`src/rtl/dense_layer_seq.sv`:
```
// Dense-layer sequencer: streams 25-word input slices and kernel rows into a shared MAC unit,
// chaining each partial sum as the next slice's bias, and writes one result per output neuron.
module dense_layer_seq #(
    parameter int unsigned N_IN     = 100,
    parameter int unsigned N_OUT    = 10,
    parameter int unsigned IN_BASE  = 0,
    parameter int unsigned OUT_BASE = 0
) (
    input  logic         clk,
    input  logic         rst_n,
    input  logic         layer_en_i,
    output logic         layer_done_o,
    output logic [159:0] data_from_buf_addr_o,
    input  logic [79:0]  data_from_buf_i,
    output logic [15:0]  kernel_addr_o,
    input  logic [399:0] kernel_data_i,
    output logic [7:0]   bias_addr_o,
    input  logic [15:0]  bias_data_i,
    output logic [815:0] data_to_calc_o,
    output logic         calc_valid_o,
    input  logic [15:0]  data_from_calc_i,
    input  logic         calc_valid_i,
    output logic         output_buf_en_o,
    output logic [15:0]  data_to_buf_o,
    output logic [31:0]  data_to_buf_addr_o
);

    localparam int unsigned SliceW = 25;
    localparam int unsigned Lanes  = 5;
    localparam int unsigned C      = N_IN / SliceW;

    typedef enum logic [2:0] {
        StIdle,
        StFetch,
        StIssue,
        StWait,
        StWrite,
        StDone
    } state_e;

    state_e         state_q, state_d;
    logic [15:0]    o_q, o_d;
    logic [15:0]    c_q, c_d;
    logic [2:0]     b_q, b_d;
    logic [15:0]    psum_q, psum_d;
    logic [399:0]   slice_q, slice_d;

    logic [159:0]   rd_addr_q, rd_addr_d;
    logic [15:0]    kern_addr_q, kern_addr_d;
    logic [7:0]     bias_addr_q, bias_addr_d;
    logic [815:0]   calc_data_q, calc_data_d;
    logic           calc_valid_q, calc_valid_d;
    logic           wr_en_q, wr_en_d;
    logic [15:0]    wr_data_q, wr_data_d;
    logic [31:0]    wr_addr_q, wr_addr_d;
    logic           done_q, done_d;

    // Control: state, counters, slice capture and partial-sum chaining.
    always_comb begin
        state_d = state_q;
        o_d     = o_q;
        c_d     = c_q;
        b_d     = b_q;
        psum_d  = psum_q;
        slice_d = slice_q;

        unique case (state_q)
            StIdle: begin
                if (layer_en_i) begin
                    o_d     = '0;
                    c_d     = '0;
                    b_d     = '0;
                    state_d = StFetch;
                end
            end
            StFetch: begin
                // Read data lags the address by one cycle, so beat b holds words of beat b-1.
                if (b_q != 3'd0) begin
                    for (int l = 0; l < 5; l++) begin
                        slice_d[16*(5*(int'(b_q)-1)+l) +: 16] = data_from_buf_i[16*l +: 16];
                    end
                end
                if (b_q == 3'd5) begin
                    state_d = StIssue;
                end else begin
                    b_d = b_q + 3'd1;
                end
            end
            StIssue: begin
                state_d = StWait;
            end
            StWait: begin
                if (calc_valid_i) begin
                    psum_d = data_from_calc_i;
                    if (c_q != 16'(C - 1)) begin
                        c_d     = c_q + 16'd1;
                        b_d     = '0;
                        state_d = StFetch;
                    end else begin
                        state_d = StWrite;
                    end
                end
            end
            StWrite: begin
                c_d = '0;
                if (o_q == 16'(N_OUT - 1)) begin
                    state_d = StDone;
                end else begin
                    o_d     = o_q + 16'd1;
                    b_d     = '0;
                    state_d = StFetch;
                end
            end
            StDone: begin
                state_d = StIdle;
            end
            default: begin
                state_d = StIdle;
            end
        endcase
    end

    // Outputs are registered, so they are derived from the state being entered.
    always_comb begin
        rd_addr_d    = rd_addr_q;
        kern_addr_d  = kern_addr_q;
        bias_addr_d  = bias_addr_q;
        calc_data_d  = calc_data_q;
        calc_valid_d = 1'b0;
        wr_en_d      = 1'b0;
        wr_data_d    = wr_data_q;
        wr_addr_d    = wr_addr_q;
        done_d       = 1'b0;

        unique case (state_d)
            StFetch: begin
                kern_addr_d = 16'(32'(o_d) * C + 32'(c_d));
                bias_addr_d = o_d[7:0];
                if (b_d < 3'd5) begin
                    for (int l = 0; l < 5; l++) begin
                        rd_addr_d[32*l +: 32] = IN_BASE + SliceW * 32'(c_d)
                                              + Lanes * 32'(b_d) + 32'(l);
                    end
                end
            end
            StIssue: begin
                calc_valid_d = 1'b1;
                calc_data_d  = {slice_d, kernel_data_i, (c_q == 16'd0) ? bias_data_i : psum_q};
            end
            StWrite: begin
                wr_en_d   = 1'b1;
                wr_data_d = psum_d;
                wr_addr_d = OUT_BASE + 32'(o_d);
            end
            StDone: begin
                done_d = 1'b1;
            end
            default: begin
            end
        endcase
    end

    always_ff @(posedge clk or negedge rst_n) begin
        if (!rst_n) begin
            state_q      <= StIdle;
            o_q          <= '0;
            c_q          <= '0;
            b_q          <= '0;
            psum_q       <= '0;
            slice_q      <= '0;
            rd_addr_q    <= '0;
            kern_addr_q  <= '0;
            bias_addr_q  <= '0;
            calc_data_q  <= '0;
            calc_valid_q <= 1'b0;
            wr_en_q      <= 1'b0;
            wr_data_q    <= '0;
            wr_addr_q    <= '0;
            done_q       <= 1'b0;
        end else begin
            state_q      <= state_d;
            o_q          <= o_d;
            c_q          <= c_d;
            b_q          <= b_d;
            psum_q       <= psum_d;
            slice_q      <= slice_d;
            rd_addr_q    <= rd_addr_d;
            kern_addr_q  <= kern_addr_d;
            bias_addr_q  <= bias_addr_d;
            calc_data_q  <= calc_data_d;
            calc_valid_q <= calc_valid_d;
            wr_en_q      <= wr_en_d;
            wr_data_q    <= wr_data_d;
            wr_addr_q    <= wr_addr_d;
            done_q       <= done_d;
        end
    end

    assign layer_done_o         = done_q;
    assign data_from_buf_addr_o = rd_addr_q;
    assign kernel_addr_o        = kern_addr_q;
    assign bias_addr_o          = bias_addr_q;
    assign data_to_calc_o       = calc_data_q;
    assign calc_valid_o         = calc_valid_q;
    assign output_buf_en_o      = wr_en_q;
    assign data_to_buf_o        = wr_data_q;
    assign data_to_buf_addr_o   = wr_addr_q;

endmodule

```
`config.mk`:
```
export PLATFORM = ihp-sg13g2
export DESIGN_NAME = dense_layer_seq
export DESIGN_NICKNAME = d
export VERILOG_FILES = /design/src/rtl/dense_layer_seq.sv
export SDC_FILE = /design/constraint.sdc
export NUM_CORES = 2
export LEC_CHECK = 0
export BUFFER_PORTS_ARGS = -buffer_cell sg13g2_buf_1
export CAP_MARGIN = 30
export CORE_AREA = 18 18 520 523
export CTS_CLUSTER_DIAMETER = 50
export DETAILED_ROUTE_END_ITERATION = 8
export DIE_AREA = 0 0 538 541
export PLACE_DENSITY = 0.66
export SLEW_MARGIN = 20
export SYNTH_ARGS = -nofsm -noshare
export SYNTH_HDL_FRONTEND = slang
export SYNTH_SLANG_ARGS = --single-unit
```
`constraint.sdc`:
```
create_clock -name clk -period 5.92 [get_ports clk]
set_input_delay 1.184 -clock clk [delete_from_list [all_inputs] [get_ports clk]]
set_output_delay 1.184 -clock clk [all_outputs]
set_load 0.005 [all_outputs]
```
==> Word-level counts from Yosys, hierarchy flattened <==
Index checks and enable logic that the tools add are counted.
{ "totals": {"output_inout_bits": 1051, "ram_bits": 0, "n_memories": 0, "rom_bits": 0, "wordCells": 95, "latch_bits": 0, "inputBits": 516, "reg_bits": 1489} }
{ "op_classes": {"reduce_logical": 4, "eq_ne": 11, "n_addsub": 19, "n_bitwise": 0, "n_mux": 32, "shift": 10, "n_div": 0, "multipliers": 3, "magnitude_cmp": 1} }
{ "op_table": {"columns": ["operator", "count"], "rows": [
  ["$bwmux W400", 5],
  ["$shift A16 B33 Y400 const A", 5],
  ["$shiftx A16 B33 Y400", 5],
  ["$mux W400", 2],
  ["$mux W16", 8],
  ["$neg A32 Y33", 3],
  ["$add A32 B2 Y32 const B", 2],
  ["$pmux W16 S3", 1],
  ["$neg A12 Y33", 1],
  ["$neg A13 Y33", 1],
  ["$add A16 B1 Y16 const B", 2],
  ["$add A32 B1 Y32 const B", 1],
  ["$pmux W16 S2", 1],
  ["$mux W3", 10],
  ["$add A22 B3 Y23 const B", 1],
  ["$add A21 B6 Y22", 1],
  ["$mul A5 B16 Y21 const A", 1],
  ["$add A8 B3 Y9 const B", 2],
  ["$add A16 B16 Y16", 1],
  ["$eq A16 B4 Y1 const B", 1],
  ["$logic_not A16 Y1", 1],
  ["$ne A16 B2 Y1 const B", 1],
  ["$pmux W3 S5", 1],
  ["$eq A3 B3 Y1 const B", 4],
  ["14 further kinds", 19]
]} }

==> Logic depth before layout (Yosys ltp) <==
{ "logic_depth": {"ltp_word": 11, "mapped_depth": 29, "ltp_nobuf": 18} }

==> Least setup slack after synthesis <==
Ideal clock, no wire load.
{ "synth_timing": {"kind": "input port to flip-flop", "start": "input port layer_en_i", "end": "register rd_addr_q[147], in the netlist data_from_buf_addr_o[147]", "setup_time_ns": 0.121, "required_ns": 5.799, "path_buffers": 10, "setup_slack_ns": 1.788, "arrival_time_ns": 4.011, "path_stages": 26, "cell_sequence": "buf_1 or2_1 buf_2 a221oi_1 a221oi_1 buf_2 inv_1 buf_2 xnor2_1 buf_2 or3_1 a21o_1 a221oi_1 buf_2 mux2_1 a22oi_1 buf_2 mux2_1 and2_1 buf_2 nor4_2 buf_8 and4_1 buf_8 a221oi_1 or3_1"} }
{ "synth_via": {"elab_chain_cells": 5, "elab_cells_between_ends": 13, "classes_between": "add/sub (2); mul (2); order compare (1); eq/ne (1); mux (6); reduce/logical (1)"} }
{ "synth_rtl": {"columns": ["element", "line_no", "source"], "rows": [
  ["start, declared", "11", "input logic layer_en_i,"],
  ["$mux W16", "69", "if (layer_en_i) begin"],
  ["$pmux W16 S3", "67", "unique case (state_q)"],
  ["named net c_d[1]", "43", "logic [15:0] c_q, c_d;"],
  ["$mul A5 B16 Y21", "141", "rd_addr_d[32*l +: 32] = IN_BASE + SliceW * 32'(c_d)"],
  ["$add A21 B6 Y22", "142", "+ Lanes * 32'(b_d) + 32'(l);"],
  ["$add A22 B3 Y23", "142", null],
  ["end signal, assigned", "187", "rd_addr_q <= rd_addr_d;"],
  ["end, declared", "48", "logic [159:0] rd_addr_q, rd_addr_d;"]
]} }
The timed path passes the listed nets, and every way through them passes these cells.
A chain may end at the register's enable or synchronous reset.

==> Final worst setup path <==
{ "layout_timing": {"start": "input port layer_en_i", "end": "register rd_addr_q[147], in the netlist data_from_buf_addr_o[147]"} }
{ "layout_via": {"elab_chain_cells": 5, "elab_cells_between_ends": 13, "classes_between": "add/sub (2); mul (2); order compare (1); eq/ne (1); mux (6); reduce/logical (1)"} }
{ "layout_rtl": {"columns": ["element", "line_no"], "rows": [
  ["$mux W16 or $mux W3 (tied branches)", "69"],
  ["$pmux W16 S3 or $pmux W3 S4 (tied branches)", "67"],
  ["$mul A5 B16 Y21 or $mul A3 B3 Y6 (tied branches)", "141, 142"],
  ["$add A21 B6 Y22", "142"],
  ["$add A22 B3 Y23", "142"]
]} }
Parallel ways exist; a longest one is shown, timed or not.

==> flow_summary.toml <==
[power]
total_power_mw = 40.08
power_density_nw_per_um2 = 309.4
pwr-share-seq_pct = 49.5
netSwitchingFraction_pct = 24.90
leakagePower_nw = 8724
p_clk_share_pct = 26.4
irDropWorstVdd_uv = 5116
power_frac_comb_pct = 24.1
p_switching_mw = 9.977
power.internal_mw = 30.09

[worst_setup_path]
crit_required_ns = 6.25
worstSetupPathType = "in -> reg"
critPathLaunchType = "input pin"
worst-path-max-fanout = 7
critPathArrivalTime_ns = 5.23
endpoint_kind = "register"

[clock_network]
cts_hold_buf = 0
cts_buffers = 257
cts_tree = "built"
htreeDepth = 5
root_buffer = "buf_16"
cts_resized = 0
cts_setup_buffers = 0
clock_path_buffers = 4
cts_sinks = 1346
cts.reportedPaths.clkPinSlew_ns = 0.02
clk-insertion-delay-late_ns = 0.45

[place]
dp_hpwl_um = 241200
dp_cells = 5982
gp_congestion = 0.6755
port_buffers = 1495
preCtsSetupSlack_ns = 0.6395
dpl_cell_area_um2 = 115500

[timing]
fmax_mhz = 203.8
hold_viol = 0
worstMarginPinSlew_ns = 1.173
period_share_pct = 82.89
whs_ns = 0.2797
final.min_clock_period_ns = 4.907
setup_ws_ns = 1.013
finalSetupViolCount = 0
tns_ns = 0
skew_ns = 0.01740
grt_setup_unrepaired = "no"
slew_headroom_pct = 53.22
fanout_violations = 1
final_max_slew_viol_count = 0

[floorplan]
die_w_um = 538
nWellTaps = 0
die-height_um = 541
die_area_um2 = 291100
io_pins = 1567
core_area_um2 = 252200
num_rows = 133
start_util_pct = 41.57

[synthesis]
synth.top_cells.by_count = "1346 x dfrbpq_1, 1170 x mux2_1, 434 x buf_1, 261 x nand2_1, 250 x o21ai_1"
ys_top_cells_by_area = "dfrbpq_1 63%, mux2_1 20%, buf_1 3.0%"
ys_seq_elements = 1346
synthCells = 4430
yosys_warnings = 1
netlist.area_leader.share_pct = 62.91
synth_ff_type = "dfrbpq_1"
synth.most_common_cell = "dfrbpq_1"
syn_area_per_cell_um2 = 23.66
yosysTopAreaCell = "dfrbpq_1"
synth_area_um2 = 104800
yosysSeqAreaShare_pct = 62.91
yosysUniqueCellTypes = 40

[finish]
instances_no_fill = 6360
finish.utilization_pct = 51.37
largest_register_ffs = 816
layout.nets = 6757
fillerInstances = 13150
layout-drive-gt1-share_pct = 6.180
final_area_um2 = 129500
syn2layout_area_growth_pct = 23.59

[global_routing]
grt.total_usage_pct = 12.38
antenna_found_initial = 7
grt_pass1_wl_um = 400800
grt-ovfl-total = 0
grt_pass1_vias = 43650
grt_max_degree = 17

[drt]
vias = 40700
first_pass_iters = 5
metal3_length_um = 154500
metal2Wirelength_um = 131300
wl_per_cell_um = 45.82
postRouteAntennaNets = 0
dr.first_iter.drc_count = 2215
wirelength_um = 291400
drc = 0
routed_via_density = 6.399
metal4WireLength_um = 5044

[status]
violations = "fanout limit"
status = "finished, violations left"

[hold_path]
min_path_type = "reg -> reg"

[job]
drv_cap = 0
## cell families after synthesis
kind of cell | share of synthesized area, %
other | 0.006924
AND/OR/NAND/NOR | 6.179
buffers and inverters | 4.701
AO/OA/AOI/OAI | 4.197
XOR/XNOR | 1.759
multiplexers | 20.25
flip-flops | 62.91
## worst max-delay path: stages
cell and delay [ns]:
buf_1 0.11, nor2_1 0.14, o21ai_1 0.36, a21oi_1 0.22, nor2_1 0.30, xnor2_1 0.19
buf_1 0.21, nand3_1 0.13, nor2b_1 0.10, a221oi_1 0.48, o21ai_1 0.13, nand4_1 0.11
xnor2_1 0.25, or3_1 0.32, nor4_2 0.36, and4_1 0.34, a221oi_1 0.13, or3_1 0.16
## placed cells by master (no fill, tap or decap), drive strengths merged
master	instances
a21o	42
a21oi	102
a221oi	25
a22oi	26
and2	32
and3	16
and4	11
antennanp	1
buf	2336
dfrbpq	1346
inv	135
mux2	1170
nand2	262
nand2b	19
nand3	64
nand3b	11
nand4	36
nor2	106
nor2b	16
nor3	63
nor4	36
o21ai	250
or2	31
or3	13
or4	13
tielo	71
xnor2	95
xor2	32
## layout make-up
type	instances	area [µm²]	share of cell area (%)
Sequential cell	1346	65940	50.90
Multi-Input combinational cell	2471	33950	26.21
Timing Repair Buffer	2027	14730	11.37
Clock buffer	309	13490	10.42
Clock inverter	68	522.5	0.4034
Tie cell	71	515.3	0.3978
Inverter	67	393.7	0.3039
Antenna cell	1	5.443	0.004202
## power groups by stage
stage / logic (mW) / clock network (mW) / registers [mW]
6_report: 9.65 / 10.6 / 19.9
5_1_grt: 10.5 / 10.9 / 20.1
4_1_cts: 9.67 / 10.6 / 19.8
3_5_place_dp: 9.60 / 0 / 19.9
3_3_place_gp: 9.50 / 0 / 19.8
2_1_floorplan: 5.65 / 0 / 19.3
## layer usage
metal   up-vias  part of all wire [%]  GRT usage, %
Metal5        -                  0.18       0.06025
Metal4       22                   1.7       0.09099
Metal3      792                    53         23.82
Metal2    19910                    45         25.57
Metal1    19980                     -             -
## final timing paths
check	endpoint	start	cells after the start	slack, ns
setup / recovery	data_from_buf_addr_o[147]	layer_en_i	18	1.01
hold / removal	data_from_buf_addr_o[37]	data_from_buf_addr_o[37]	2	0.28
setup reg to reg	data_from_buf_addr_o[147]	state_q[2]	19	1.25
hold reg to reg	data_from_buf_addr_o[37]	data_from_buf_addr_o[37]	2	0.28
max in group asynchronous	data_to_calc_o[122]	rst_n	8	3.21
min in group asynchronous	data_to_calc_o[251]	rst_n	1	1.25
Power figures use the tool's default switching activity.
